## config.mk

```make
export PLATFORM = asap7
export DESIGN_NAME = vector_result_serializer
export DESIGN_NICKNAME = d
export VERILOG_FILES = /design/src/rtl/vector_result_serializer.sv
export SDC_FILE = /design/constraint.sdc
export NUM_CORES = 1
export LEC_CHECK = 0
export BUFFER_PORTS_ARGS = -buffer_cell BUFx2_ASAP7_75t_R
export CAP_MARGIN = 20
export CORE_ASPECT_RATIO = 0.75
export CORE_MARGIN = 1
export CORE_UTILIZATION = 55
export CORNER = TC
export DETAILED_ROUTE_END_ITERATION = 7
export PLACE_DENSITY_LB_ADDON = 0.12
export SKIP_CTS_REPAIR_TIMING = 1
export SLEW_MARGIN = 15
export SYNTH_ARGS = -nofsm -noshare
export SYNTH_HDL_FRONTEND = slang
export SYNTH_SLANG_ARGS = --single-unit
export TNS_END_PERCENT = 10
```

## constraint.sdc

```tcl
# times in ps, capacitances in fF
create_clock -name clk -period 460 [get_ports clk]
set_input_delay 138 -clock clk [delete_from_list [all_inputs] [get_ports clk]]
set_output_delay 138 -clock clk [all_outputs]
set_load 2 [all_outputs]
```

## src/rtl/vector_result_serializer.sv

```systemverilog
// vector_result_serializer
// Streams one captured 3-lane vector (x, y, z) as bytes over an 8-bit
// valid/ready link. Lanes go out in the order x, y, z, most significant byte
// first. out_last marks the final byte of each frame.
// Optional feature macro: VEC_SERIALIZER_CHECKSUM_EN appends a trailing byte
// that is the XOR of all data bytes in the frame.
// Ports:
//   clk, rst_n          clock, asynchronous active-low reset
//   in_valid/in_ready   vector input handshake
//   in_x/in_y/in_z      lane words, passed through bit-exact
//   out_data/out_valid  byte output
//   out_ready           downstream accepts the current byte
//   out_last            current byte ends the frame
//   busy                a frame is in progress
module vector_result_serializer #(
  parameter int unsigned WORD_W    = 32,
  parameter int unsigned NUM_LANES = 3
) (
  input  logic              clk,
  input  logic              rst_n,
  input  logic              in_valid,
  input  logic [WORD_W-1:0] in_x,
  input  logic [WORD_W-1:0] in_y,
  input  logic [WORD_W-1:0] in_z,
  output logic              in_ready,
  output logic [7:0]        out_data,
  output logic              out_valid,
  input  logic              out_ready,
  output logic              out_last,
  output logic              busy
);

  localparam int unsigned VEC_W  = NUM_LANES * WORD_W;
  localparam int unsigned NBYTES = VEC_W / 8;
  localparam int unsigned CNT_W  = $clog2(NBYTES + 1);
  localparam logic [CNT_W-1:0] LAST_CNT = CNT_W'(NBYTES - 1);

`ifdef VEC_SERIALIZER_CHECKSUM_EN
  typedef enum logic [1:0] {S_IDLE, S_SEND, S_CSUM} state_e;
`else
  typedef enum logic {S_IDLE, S_SEND} state_e;
`endif

  state_e             state_q, state_d;
  logic [CNT_W-1:0]   cnt_q, cnt_d;
  logic [VEC_W-1:0]   shift_q, shift_d;
  logic               out_valid_q, out_valid_d;
  logic               out_last_q, out_last_d;
  logic               in_ready_q;
  logic               busy_q;
  logic [7:0]         top_byte;
`ifdef VEC_SERIALIZER_CHECKSUM_EN
  logic [7:0]         csum_q, csum_d;
`endif

  assign top_byte = shift_q[VEC_W-1 -: 8];

  // State and datapath registers
  always_ff @(posedge clk or negedge rst_n) begin
    if (!rst_n) begin
      state_q     <= S_IDLE;
      cnt_q       <= '0;
      shift_q     <= '0;
      out_valid_q <= 1'b0;
      out_last_q  <= 1'b0;
      in_ready_q  <= 1'b1;
      busy_q      <= 1'b0;
`ifdef VEC_SERIALIZER_CHECKSUM_EN
      csum_q      <= '0;
`endif
    end else begin
      state_q     <= state_d;
      cnt_q       <= cnt_d;
      shift_q     <= shift_d;
      out_valid_q <= out_valid_d;
      out_last_q  <= out_last_d;
      in_ready_q  <= (state_d == S_IDLE);
      busy_q      <= (state_d != S_IDLE);
`ifdef VEC_SERIALIZER_CHECKSUM_EN
      csum_q      <= csum_d;
`endif
    end
  end

  // Next-state and next-output logic
  always_comb begin
    state_d     = state_q;
    cnt_d       = cnt_q;
    shift_d     = shift_q;
    out_valid_d = 1'b0;
    out_last_d  = 1'b0;
`ifdef VEC_SERIALIZER_CHECKSUM_EN
    csum_d      = csum_q;
`endif
    unique case (state_q)
      S_IDLE: begin
        // in_ready is high exactly while in IDLE
        if (in_valid) begin
          shift_d = VEC_W'({in_x, in_y, in_z});
          cnt_d   = '0;
          state_d = S_SEND;
`ifdef VEC_SERIALIZER_CHECKSUM_EN
          csum_d  = '0;
`endif
        end
      end
      S_SEND: begin
        if (out_ready) begin
          shift_d = {shift_q[VEC_W-9:0], 8'h00};
          cnt_d   = cnt_q + CNT_W'(1);
`ifdef VEC_SERIALIZER_CHECKSUM_EN
          csum_d  = csum_q ^ top_byte;
          if (cnt_q == LAST_CNT) begin
            // Register is fully shifted out; park the checksum in the top byte
            shift_d = {csum_q ^ top_byte, (VEC_W-8)'(0)};
            state_d = S_CSUM;
          end
`else
          if (cnt_q == LAST_CNT) begin
            state_d = S_IDLE;
          end
`endif
        end
      end
`ifdef VEC_SERIALIZER_CHECKSUM_EN
      S_CSUM: begin
        if (out_ready) begin
          shift_d = '0;
          state_d = S_IDLE;
        end
      end
`endif
      default: state_d = S_IDLE;
    endcase

    out_valid_d = (state_d != S_IDLE);
`ifdef VEC_SERIALIZER_CHECKSUM_EN
    out_last_d  = (state_d == S_CSUM);
`else
    out_last_d  = (state_d == S_SEND) && (cnt_d == LAST_CNT);
`endif
  end

  assign out_data  = top_byte;
  assign out_valid = out_valid_q;
  assign out_last  = out_last_q;
  assign in_ready  = in_ready_q;
  assign busy      = busy_q;

endmodule

```

==> summary.md, run 1 <==
| Metric | Value |
|---|---|
| Worst relative slew slack | `20.86%` |
| Post-placement setup slack | `97.88 ps` |
| Buffer depth of the longest clock path | `2` |
| Wire length of the first global-routing pass | `2783 um` |
| Post-route insts no fill | `830` |
| Worst Skew | `4.781 ps` |
| Remaining Overflow, GRT | `0` |
| Total routing resource utilization after global routing | `10.01%` |
| Internal power summed over all cells | `766.4 uW` |
| Worst hold margin | `66.30 ps` |
| CTS tree | `built` |
| Worst Max-Slew Pin Slew | `253.2 ps` |
| Clk slew on worst S/H paths | `29 ps` |
| Outcome | `finished clean` |
| Distinct cell type count of the synthesized netlist | `25` |
| Share of layout cells above drive strength 1 | `43.20%` |
| Number of DRC violations after detailed routing | `0` |
| Fraction of synthesized cell area taken by the top area cell type | `44.93%` |
| Count of clock tree sinks | `103` |
| Total Wirelength | `1721 um` |
| Wire length per cell after detailed routing | `2.073 um` |
| Fmax achieved | `2.540 GHz` |
| Reg2Reg Setup Slack | `66 ps` |
| Standard cell with the maximum stage delay on the critical path | `DFFASRHQNx1_ASAP7_75t_R` |
| Via count | `6208` |
| Period minus WS final | `393.6 ps` |
| Depth of the worst register-to-register path | `5` |
| Logic pwr share | `45.1%` |
| Endpoint class of the critical path | `register` |
| Yosys warning total | `1` |
| Final number of hold-violating endpoints | `0` |
| First DRT Iteration DRCs | `200` |
| Critical Path Fanout Max | `107` |
| Port Buffer Count | `111` |
| Reg2reg end | `shift_q[79]` |
| Launching point of the worst reg2reg path | `busy` |
| HPWL after detailed placement | `1140 um` |
| Library cell occupying the most area in the post-synthesis netlist | `DFFASRHQNx1_ASAP7_75t_R` |
| Worst ir drop on vdd | `3608 uV` |
| Share of total power in the clock network | `12.9%` |
| Worst skew pair latency | `68 ps` |
| Nets@finish | `845` |
| Boundary Pins | `112` |
| Min setup slack post-route | `66.36 ps` |
| Switching Power | `397.1 uW` |
| Crit path required time | `510 ps` |
| Core footprint | `156.3 um^2` |
| Final GP Congestion | `0.5512` |
| Startpoint Class | `register` |
| Cells traversed along the worst timing path | `BUFx6f, NAND2x2, BUFx3, OA211x2, AO31x2` |
| Initial cell density of the core | `55.61%` |
| Hold path endpoint | `cnt_q[2]` |
| Number of placement rows | `40` |
| Leakage power total | `71.02 nW` |
| CTS Root Cell | `BUFx4_ASAP7_75t_R` |
| Leading post-synthesis cells by cell area | `DFFASRHQNx1_ASAP7_75t_R 45%, OA211x2_ASAP7_75t_R 12%, AOI21x1_ASAP7_75t_R 11%, OA21x2_ASAP7_75t_R 10%, NAND2x1_ASAP7_75t_R 8.9%` |
| Max-slew violations | `0` |
| Die area | `212.8 um^2` |
| Max-cap violation count | `0` |
| Final cell utilization of the core | `63.43%` |
| Pin count of the biggest net entering global routing | `167` |
| Sum Neg Setup Slack | `0 ps` |
| Cell area after synthesis | `86.91 um^2` |
| RSZ-0062 raised after global routing | `no` |
| Inserted Clock Buffers | `9` |
| Switching power share of the total | `34.13%` |
| Placed Cells | `814` |
| Data arrival time of the critical path | `444 ps` |
| Chip height | `12.89 um` |
| Critical hold path startpoint | `cnt_q[2]` |
| Diode count | `0` |
| Proportion of synthesized chip area in sequential cells | `44.93%` |
| CP Class | `reg -> reg` |
| Area overhead of the layout relative to synthesis | `14.08%` |
| H-tree level count | `3` |
| Min-delay worst type | `reg -> reg` |
| Seq pwr share | `42.1%` |
| Cell area power density | `11740 mW/mm^2` |
| Period utilisation layout | `85.57%` |
| Number of global-route vias before repair | `5719` |
| Worst hold stages | `1` |
| Number of standard cells after synthesis | `582` |
| Final count of negative-setup-slack endpoints | `0` |
| Delay of the slowest critical-path stage | `76 ps` |
| Die Wd | `16.52 um` |
| Vias per inst | `7.480` |
| Flop and latch count out of synthesis | `103` |
| DR pass1 iterations | `3` |
| Number of antenna-violating nets in the routed design | `0` |
| Mean cell area of the mapped netlist | `0.1493 um^2` |
-- stage by stage --
stage | total power, mW | instance area [um^2]
after floorplan | 0.9636 | 91.37
after global placement | 1.014 | 97.37
after detailed placement | 1.021 | 97.37
after CTS | 1.165 | 99.14
after global routing | 1.204 | 99.14
final | 1.164 | 99.14
-- state kept, by name, summed over array words and instances, names as in the netlist --
register,count
cnt_q,4
busy,1
shift_q,96
out_last,1
in_ready,1
-- layer usage --
| layer | up-vias | global-route usage, % | wire length (um) |
|---|---|---|---|
| M1 | 2279 | - | - |
| M2 | 3460 | 24.29 | 629 |
| M3 | 401 | 18.89 | 833 |
| M4 | 68 | 3.840 | 201 |
| M5 | 0 | 2.459 | 55 |
| M6 | 0 | 0 | 0 |
| M7 | - | 0 | 0 |
-- cells by family (layout without fill, tap and decap cells) --
logic type | Yosys count | count (layout) | share of synthesized area, %
AOI/OAI and AO/OA | 278 | 278 | 36.44
DFF | 103 | 103 | 44.93
and+or+nand+nor | 103 | 103 | 10.59
buffers and inverters | 96 | 162 | 7.817
other | 1 | 103 | 0.05033
xor gates and xnor gates | 1 | 1 | 0.1845
-- power by group through the flow --
stage | logic, mW | clock network [mW] | registers, mW
final | 0.524 | 0.150 | 0.489
after global routing | 0.549 | 0.159 | 0.496
after CTS | 0.524 | 0.152 | 0.489
after detailed placement | 0.523 | 0 | 0.498
after global placement | 0.517 | 0 | 0.497
after floorplan | 0.481 | 0 | 0.483
-- cells in the final DEF, fill, tap and decap left out, drive strengths merged, types with 3 or more instances in the layout --
master | synthesis | layout
BUF | 70 | 132
DFFASRHQN | 103 | 103
TIEHI | 1 | 103
NAND2 | 89 | 89
OA211 | 88 | 88
OA21 | 87 | 87
AOI21 | 85 | 85
INV | 26 | 30
AO32 | 9 | 9
AO31 | 4 | 4
OR2 | 4 | 4
NOR2 | 3 | 3
-- area by class of cell --
| type | instances | area, um^2 |
|---|---|---|
| fill | 823 | 57.15 |
| multi-input combinational | 382 | 41.03 |
| sequential | 103 | 39.05 |
| timing repair buffer | 120 | 9.302 |
| tie | 103 | 4.505 |
| tap | 80 | 2.333 |
| clock buffer | 12 | 1.443 |
| inverter | 26 | 1.152 |
| clock inverter | 4 | 0.3353 |
-- worst max path at each step --
| stage | slack, ps | to | start |
|---|---|---|---|
| final | 66 | shift_q[79] | busy |
| after global routing | 66 | busy | busy |
| after CTS | 76 | busy | busy |
| after detailed placement | 98 | shift_q[71] | in_valid |
| after global placement | 102 | shift_q[71] | in_valid |
| after floorplan | 143 | out_valid | busy |
-- critical path: cells and delay by family, from the launching register on --
kind / cells / cell delay, ps
AO/OA/AOI/OAI: 2 / 71
buffers and inverters: 2 / 104
flip-flops: 1 / 76
AND/OR/NAND/NOR: 1 / 47
-- synthesized netlist by cell type, drive strengths merged --
library cell / count
AO31: 4
AND5: 2
DFFASRHQN: 103
AND2: 1
AO21: 2
INV: 26
OA31: 1
AND4: 1
OAI21: 2
XNOR2: 1
OA21: 87
AO32: 9
OA211: 88
OR2: 4
NAND2: 89
OR5: 2
TIEHI: 1
AOI21: 85
NOR2: 3
BUF: 70
AND3: 1
Note: power is estimated with default switching activity, not from simulation.
==> inputs of run 2 (changes only) <==
--- a/config.mk
+++ b/config.mk
@@ -5,13 +5,14 @@
 export SDC_FILE = /design/constraint.sdc
 export NUM_CORES = 1
 export LEC_CHECK = 0
-export BUFFER_PORTS_ARGS = -buffer_cell BUFx2_ASAP7_75t_R
+export BUFFER_PORTS_ARGS = -buffer_cell BUFx4_ASAP7_75t_R
 export CAP_MARGIN = 20
 export CORE_ASPECT_RATIO = 0.75
 export CORE_MARGIN = 1
 export CORE_UTILIZATION = 55
 export CORNER = TC
 export DETAILED_ROUTE_END_ITERATION = 7
+export GPL_TIMING_DRIVEN = 0
 export PLACE_DENSITY_LB_ADDON = 0.12
 export SKIP_CTS_REPAIR_TIMING = 1
 export SLEW_MARGIN = 15
==> run 2 against run 1 <==
Clock skew grew 1.3 ps. Sequential power hardly changed. Non-clock buffer count grew 63. Total power up 5.3%. Critical endpoint is now out_valid. Highest routed layer unchanged.
==> summary.md, run 2 (synthesis results as in run 1) <==
| Metric | Value |
|---|---|
| Die Wd | `16.52 um` |
| Buffer depth of the longest clock path | `2` |
| Period minus WS final | `429.6 ps` |
| Initial cell density of the core | `55.61%` |
| Min-delay worst type | `reg -> reg` |
| Placed Cells | `875` |
| Switching Power | `416.7 uW` |
| Diode count | `0` |
| Wire length of the first global-routing pass | `3052 um` |
| Max-slew violations | `0` |
| Post-route insts no fill | `893` |
| Final count of negative-setup-slack endpoints | `0` |
| Fmax achieved | `2.328 GHz` |
| Total routing resource utilization after global routing | `11.24%` |
| Logic pwr share | `47.1%` |
| Flip-flop count of the largest register, all copies and words added | `96` |
| Period utilisation layout | `93.40%` |
| CP Class | `reg -> out` |
| Via count | `6649` |
| Area overhead of the layout relative to synthesis | `23.86%` |
| Boundary Pins | `112` |
| Worst relative slew slack | `79.96%` |
| Total Wirelength | `1935 um` |
| Chip height | `12.89 um` |
| Worst hold stages | `1` |
| Area of all placed cells without fillers | `107.6 um^2` |
| Number of placement rows | `40` |
| Final GP Congestion | `0.5625` |
| Number of global-route vias before repair | `6089` |
| Internal power summed over all cells | `808.1 uW` |
| Startpoint Class | `register` |
| Worst Skew | `6.074 ps` |
| Seq pwr share | `40.2%` |
| Nets@finish | `908` |
| Crit path required time | `322 ps` |
| Switching power share of the total | `34.02%` |
| Remaining Overflow, GRT | `0` |
| Worst ir drop on vdd | `4162 uV` |
| Outcome | `finished clean` |
| H-tree level count | `3` |
| Pin count of the biggest net entering global routing | `104` |
| CTS tree | `built` |
| First DRT Iteration DRCs | `202` |
| Critical Path Fanout Max | `11` |
| Depth of the worst register-to-register path | `5` |
| Most common cell after layout, fill and taps aside | `BUFx4_ASAP7_75t_R` |
| Vias per inst | `7.446` |
| Inserted Clock Buffers | `9` |
| Count of clock tree sinks | `103` |
| Clk slew on worst S/H paths | `29 ps` |
| Biggest regs | `shift_q (96), cnt_q (4)` |
| CTS Root Cell | `BUFx4_ASAP7_75t_R` |
| Number of antenna-violating nets in the routed design | `0` |
| Core footprint | `156.3 um^2` |
| Cell area power density | `11380 mW/mm^2` |
| Launching point of the worst reg2reg path | `busy` |
| Final number of hold-violating endpoints | `0` |
| Number of DRC violations after detailed routing | `0` |
| Total cell area at the placement stage | `105.0 um^2` |
| Critical hold path startpoint | `cnt_q[2]` |
| Share of total power in the clock network | `12.8%` |
| Reg2Reg Setup Slack | `197 ps` |
| Reg2reg end | `shift_q[49]` |
| Worst Max-Slew Pin Slew | `64.13 ps` |
| HPWL after detailed placement | `1434 um` |
| Share of layout cells above drive strength 1 | `47.48%` |
| Worst skew pair latency | `70 ps` |
| Die area | `212.8 um^2` |
| Endpoint class of the critical path | `primary output` |
| Port Buffer Count | `111` |
| DR pass1 iterations | `4` |
| RSZ-0062 raised after global routing | `no` |
| Leakage power total | `84.59 nW` |
| Max-cap violation count | `0` |
| Data arrival time of the critical path | `292 ps` |
| Register with the most flip-flops | `shift_q` |
| Layout filler cell count | `850` |
| Sum Neg Setup Slack | `0 ps` |
| Hold path endpoint | `cnt_q[2]` |
| Highest-count cells in the layout ignoring fill and taps | `120 x BUFx4_ASAP7_75t_R, 103 x DFFASRHQNx1_ASAP7_75t_R, 103 x TIEHIx1_ASAP7_75t_R` |
| Wire length per cell after detailed routing | `2.167 um` |
[run 2: cell count changes in the layout (fill, tap and decap cells not counted), sizes merged]
cell,previous run,this run
BUF,132,196
INV,30,29
[run 2: metal layers]
metal / track usage (%) / vias up / wire length, um
M1: - / 2405 / -
M2: 28.55 / 3643 / 703
M3: 21.03 / 529 / 926
M4: 3.576 / 72 / 250
M5: 2.342 / 0 / 55
M6: 0 / 0 / 0
M7: 0 / - / 0
[run 2: area by class of cell]
class                           instances  area (um^2)  area share (%)
Sequential cell                       103        39.05           36.27
Clock buffer                           13        1.575           1.463
Multi-Input combinational cell        382        41.03           38.11
Inverter                               26        1.137           1.056
Buffer                                 70        5.657           5.255
Timing Repair Buffer                  113        12.09           11.23
Tap cell                               80        2.333           2.167
Clock inverter                          3       0.2770          0.2573
Tie cell                              103        4.505           4.185
[run 2: worst max-delay path by stage]
stage / from / to / slack (ps) / cells after the start
after floorplan: busy / out_valid / 143 / 4
after global placement: busy / out_valid / 114 / 5
after detailed placement: busy / out_valid / 110 / 5
after CTS: busy / out_valid / 31 / 5
after global routing: busy / out_valid / 18 / 5
final: busy / out_valid / 30 / 5
[run 2: power groups by stage]
stage          clock network (mW)  logic (mW)  registers [mW]
2_1_floorplan                   0       0.481           0.483
3_3_place_gp                    0       0.564           0.498
3_5_place_dp                    0       0.572           0.500
4_1_cts                     0.157       0.574           0.491
5_1_grt                     0.166       0.601           0.498
6_report                    0.156       0.576           0.492
[run 2: critical path: stages (launching register included)]
cell	delay [ps]
DFFASRHQNx1_ASAP7_75t_R	83
BUFx3_ASAP7_75t_R	42
INVx1_ASAP7_75t_R	17
BUFx3_ASAP7_75t_R	31
BUFx2_ASAP7_75t_R	24
BUFx4_ASAP7_75t_R	24
[run 2: metrics by stage]
step	worst slack, ps	utilization [%]	hold WS, ps	power [mW]
after floorplan	143.4	-	62.74	0.9636
after global placement	113.7	67.20	65.12	1.062
after detailed placement	109.6	67.20	67.07	1.072
after CTS	30.66	68.39	65.72	1.222
after global routing	18.20	68.87	66.13	1.265
final	30.38	68.87	65.84	1.225
==> inputs of run 3 (changes only) <==
--- a/config.mk
+++ b/config.mk
@@ -11,6 +11,7 @@
 export CORE_MARGIN = 1
 export CORE_UTILIZATION = 55
 export CORNER = TC
+export CTS_BUF_LIST = BUFx4_ASAP7_75t_R
 export DETAILED_ROUTE_END_ITERATION = 7
 export GPL_TIMING_DRIVEN = 0
 export PLACE_DENSITY_LB_ADDON = 0.12
==> run 3 against run 2 <==
Worst setup slack hardly changed. Final cell count stayed put. Clock power down 13%. Non-clock buffer count unchanged. Clock skew hardly changed. Utilization is 0.24 points lower. Global-route usage about the same. Via count grew 0.24%. First-iteration DRC count down 4.5%. Combinational power about the same. Sequential share of layout area rose by 0.13 points. Critical endpoint unchanged. Wire length down 0.10%.
==> summary.md, run 3 (synthesis results as in run 1) <==
| Metric | Value |
|---|---|
| Placed Cells | `875` |
| Period minus WS final | `429.7 ps` |
| Number of placement rows | `40` |
| Wire length per cell after detailed routing | `2.165 um` |
| Number of antenna-violating nets in the routed design | `0` |
| RSZ-0062 raised after global routing | `no` |
| Standard cell with the maximum stage delay on the critical path | `DFFASRHQNx1_ASAP7_75t_R` |
| Worst Skew | `6.073 ps` |
| Number of DRC violations after detailed routing | `0` |
| Nets@finish | `908` |
| Via count | `6665` |
| CTS Root Cell | `BUFx4_ASAP7_75t_R` |
| CTS tree | `built` |
| Die area | `212.8 um^2` |
| Number of global-route vias before repair | `6080` |
| Share of layout cells above drive strength 1 | `47.48%` |
| First DRT Iteration DRCs | `193` |
| Period utilisation layout | `93.40%` |
| Count of clock tree sinks | `103` |
| DR pass1 iterations | `4` |
| Cell area power density | `11220 mW/mm^2` |
| Critical Path Fanout Max | `11` |
| Worst relative slew slack | `79.83%` |
| Most common cell after layout, fill and taps aside | `BUFx4_ASAP7_75t_R` |
| Most common cell on crit path | `BUFx3_ASAP7_75t_R` |
| Clk slew on worst S/H paths | `30 ps` |
| Endpoint class of the critical path | `primary output` |
| Remaining Overflow, GRT | `0` |
| Highest-count cells in the layout ignoring fill and taps | `121 x BUFx4_ASAP7_75t_R, 103 x DFFASRHQNx1_ASAP7_75t_R, 103 x TIEHIx1_ASAP7_75t_R` |
| Delay of the slowest critical-path stage | `83 ps` |
| Area overhead of the layout relative to synthesis | `23.42%` |
| H-tree level count | `3` |
| Post-route insts no fill | `893` |
| Wire length of the first global-routing pass | `3052 um` |
| Register with the most flip-flops | `shift_q` |
| Diode count | `0` |
| Worst ir drop on vdd | `3943 uV` |
| Die Wd | `16.52 um` |
| Vias per inst | `7.464` |
| Cells traversed along the worst timing path | `BUFx3, INVx1, BUFx3, BUFx2, BUFx4` |
| Outcome | `finished clean` |
| Leakage power total | `83.95 nW` |
| Fmax achieved | `2.327 GHz` |
| Biggest regs | `shift_q (96), cnt_q (4)` |
| Worst path buffer plus inverter count | `5` |
| Port Buffer Count | `111` |
| Crit-path leading delay family | `buffers and inverters` |
| Max-slew violations | `0` |
| Final GP Congestion | `0.5625` |
| Min-delay worst type | `reg -> reg` |
| Area of all placed cells without fillers | `107.3 um^2` |
| Pin count of the biggest net entering global routing | `104` |
| Total routing resource utilization after global routing | `11.26%` |
| Final number of hold-violating endpoints | `0` |
| Final cell utilization of the core | `68.63%` |
| Chip height | `12.89 um` |
| HPWL after detailed placement | `1434 um` |
| Flip-flop count of the largest register, all copies and words added | `96` |
| Inserted Clock Buffers | `9` |
| Initial cell density of the core | `55.61%` |
| Sum Neg Setup Slack | `0 ps` |
| CP Class | `reg -> out` |
| Total Wirelength | `1933 um` |
| Total cell area at the placement stage | `105.0 um^2` |
| Buffer depth of the longest clock path | `2` |
| Worst Max-Slew Pin Slew | `64.53 ps` |
| Max-cap violation count | `0` |
| Worst hold margin | `65.69 ps` |
| Crit path required time | `322 ps` |
| Core footprint | `156.3 um^2` |
| Worst skew pair latency | `70 ps` |
| Startpoint Class | `register` |
| Boundary Pins | `112` |
| Data arrival time of the critical path | `292 ps` |
| Final count of negative-setup-slack endpoints | `0` |
==> run 3: cell count changes in the layout (fill, tap and decap cells not counted) <==
cell / before / now
INVx2_ASAP7_75t_R: 0 / 3
BUFx10_ASAP7_75t_R: 2 / 0
BUFx2_ASAP7_75t_R: 61 / 60
BUFx4_ASAP7_75t_R: 120 / 121
BUFx8_ASAP7_75t_R: 1 / 0
==> run 3: per-stage QoR <==
stage	setup slack, ps	total power [mW]
after floorplan	143.4	0.9636
after global placement	113.7	1.062
after detailed placement	109.6	1.072
after CTS	30.27	1.201
after global routing	17.84	1.243
final	30.35	1.204
==> run 3: routing by layer <==
| layer | wire length (um) | vias to the layer above | track usage [%] |
|---|---|---|---|
| M1 | - | 2405 | - |
| M2 | 703 | 3654 | 28.52 |
| M3 | 923 | 535 | 21.06 |
| M4 | 249 | 71 | 3.576 |
| M5 | 56 | 0 | 2.459 |
| M6 | 0 | 0 | 0 |
| M7 | 0 | - | 0 |
==> run 3: final timing paths <==
kind	from	endpoint	slack, ps	cells after the start
setup / recovery	busy	out_valid	30	5
hold / removal	cnt_q[2]	cnt_q[2]	66	1
setup reg to reg	busy	shift_q[50]	197	5
max in group asynchronous	rst_n	shift_q[19]	268	3
min in group asynchronous	rst_n	shift_q[86]	69	1
hold reg to reg	cnt_q[2]	cnt_q[2]	66	1
==> run 3: area by class of cell <==
| class | instances | area, um^2 |
|---|---|---|
| fillers | 858 | 49.03 |
| clock inverters | 6 | 0.4520 |
| well taps | 80 | 2.333 |
| multi-input cells | 382 | 41.03 |
| inverters | 26 | 1.137 |
| plain buffers | 70 | 5.657 |
| tie cells | 103 | 4.505 |
| flip-flops and latches | 103 | 39.05 |
| clock buffers | 10 | 1.021 |
| repair buffers | 113 | 12.09 |
==> run 3: power by group <==
group	internal [mW]	leakage, nW	switching [mW]
clock network	0.0447	1.68	0.0905
registers	0.425	19.0	0.0669
logic	0.316	63.3	0.260
total	0.786	83.9	0.418
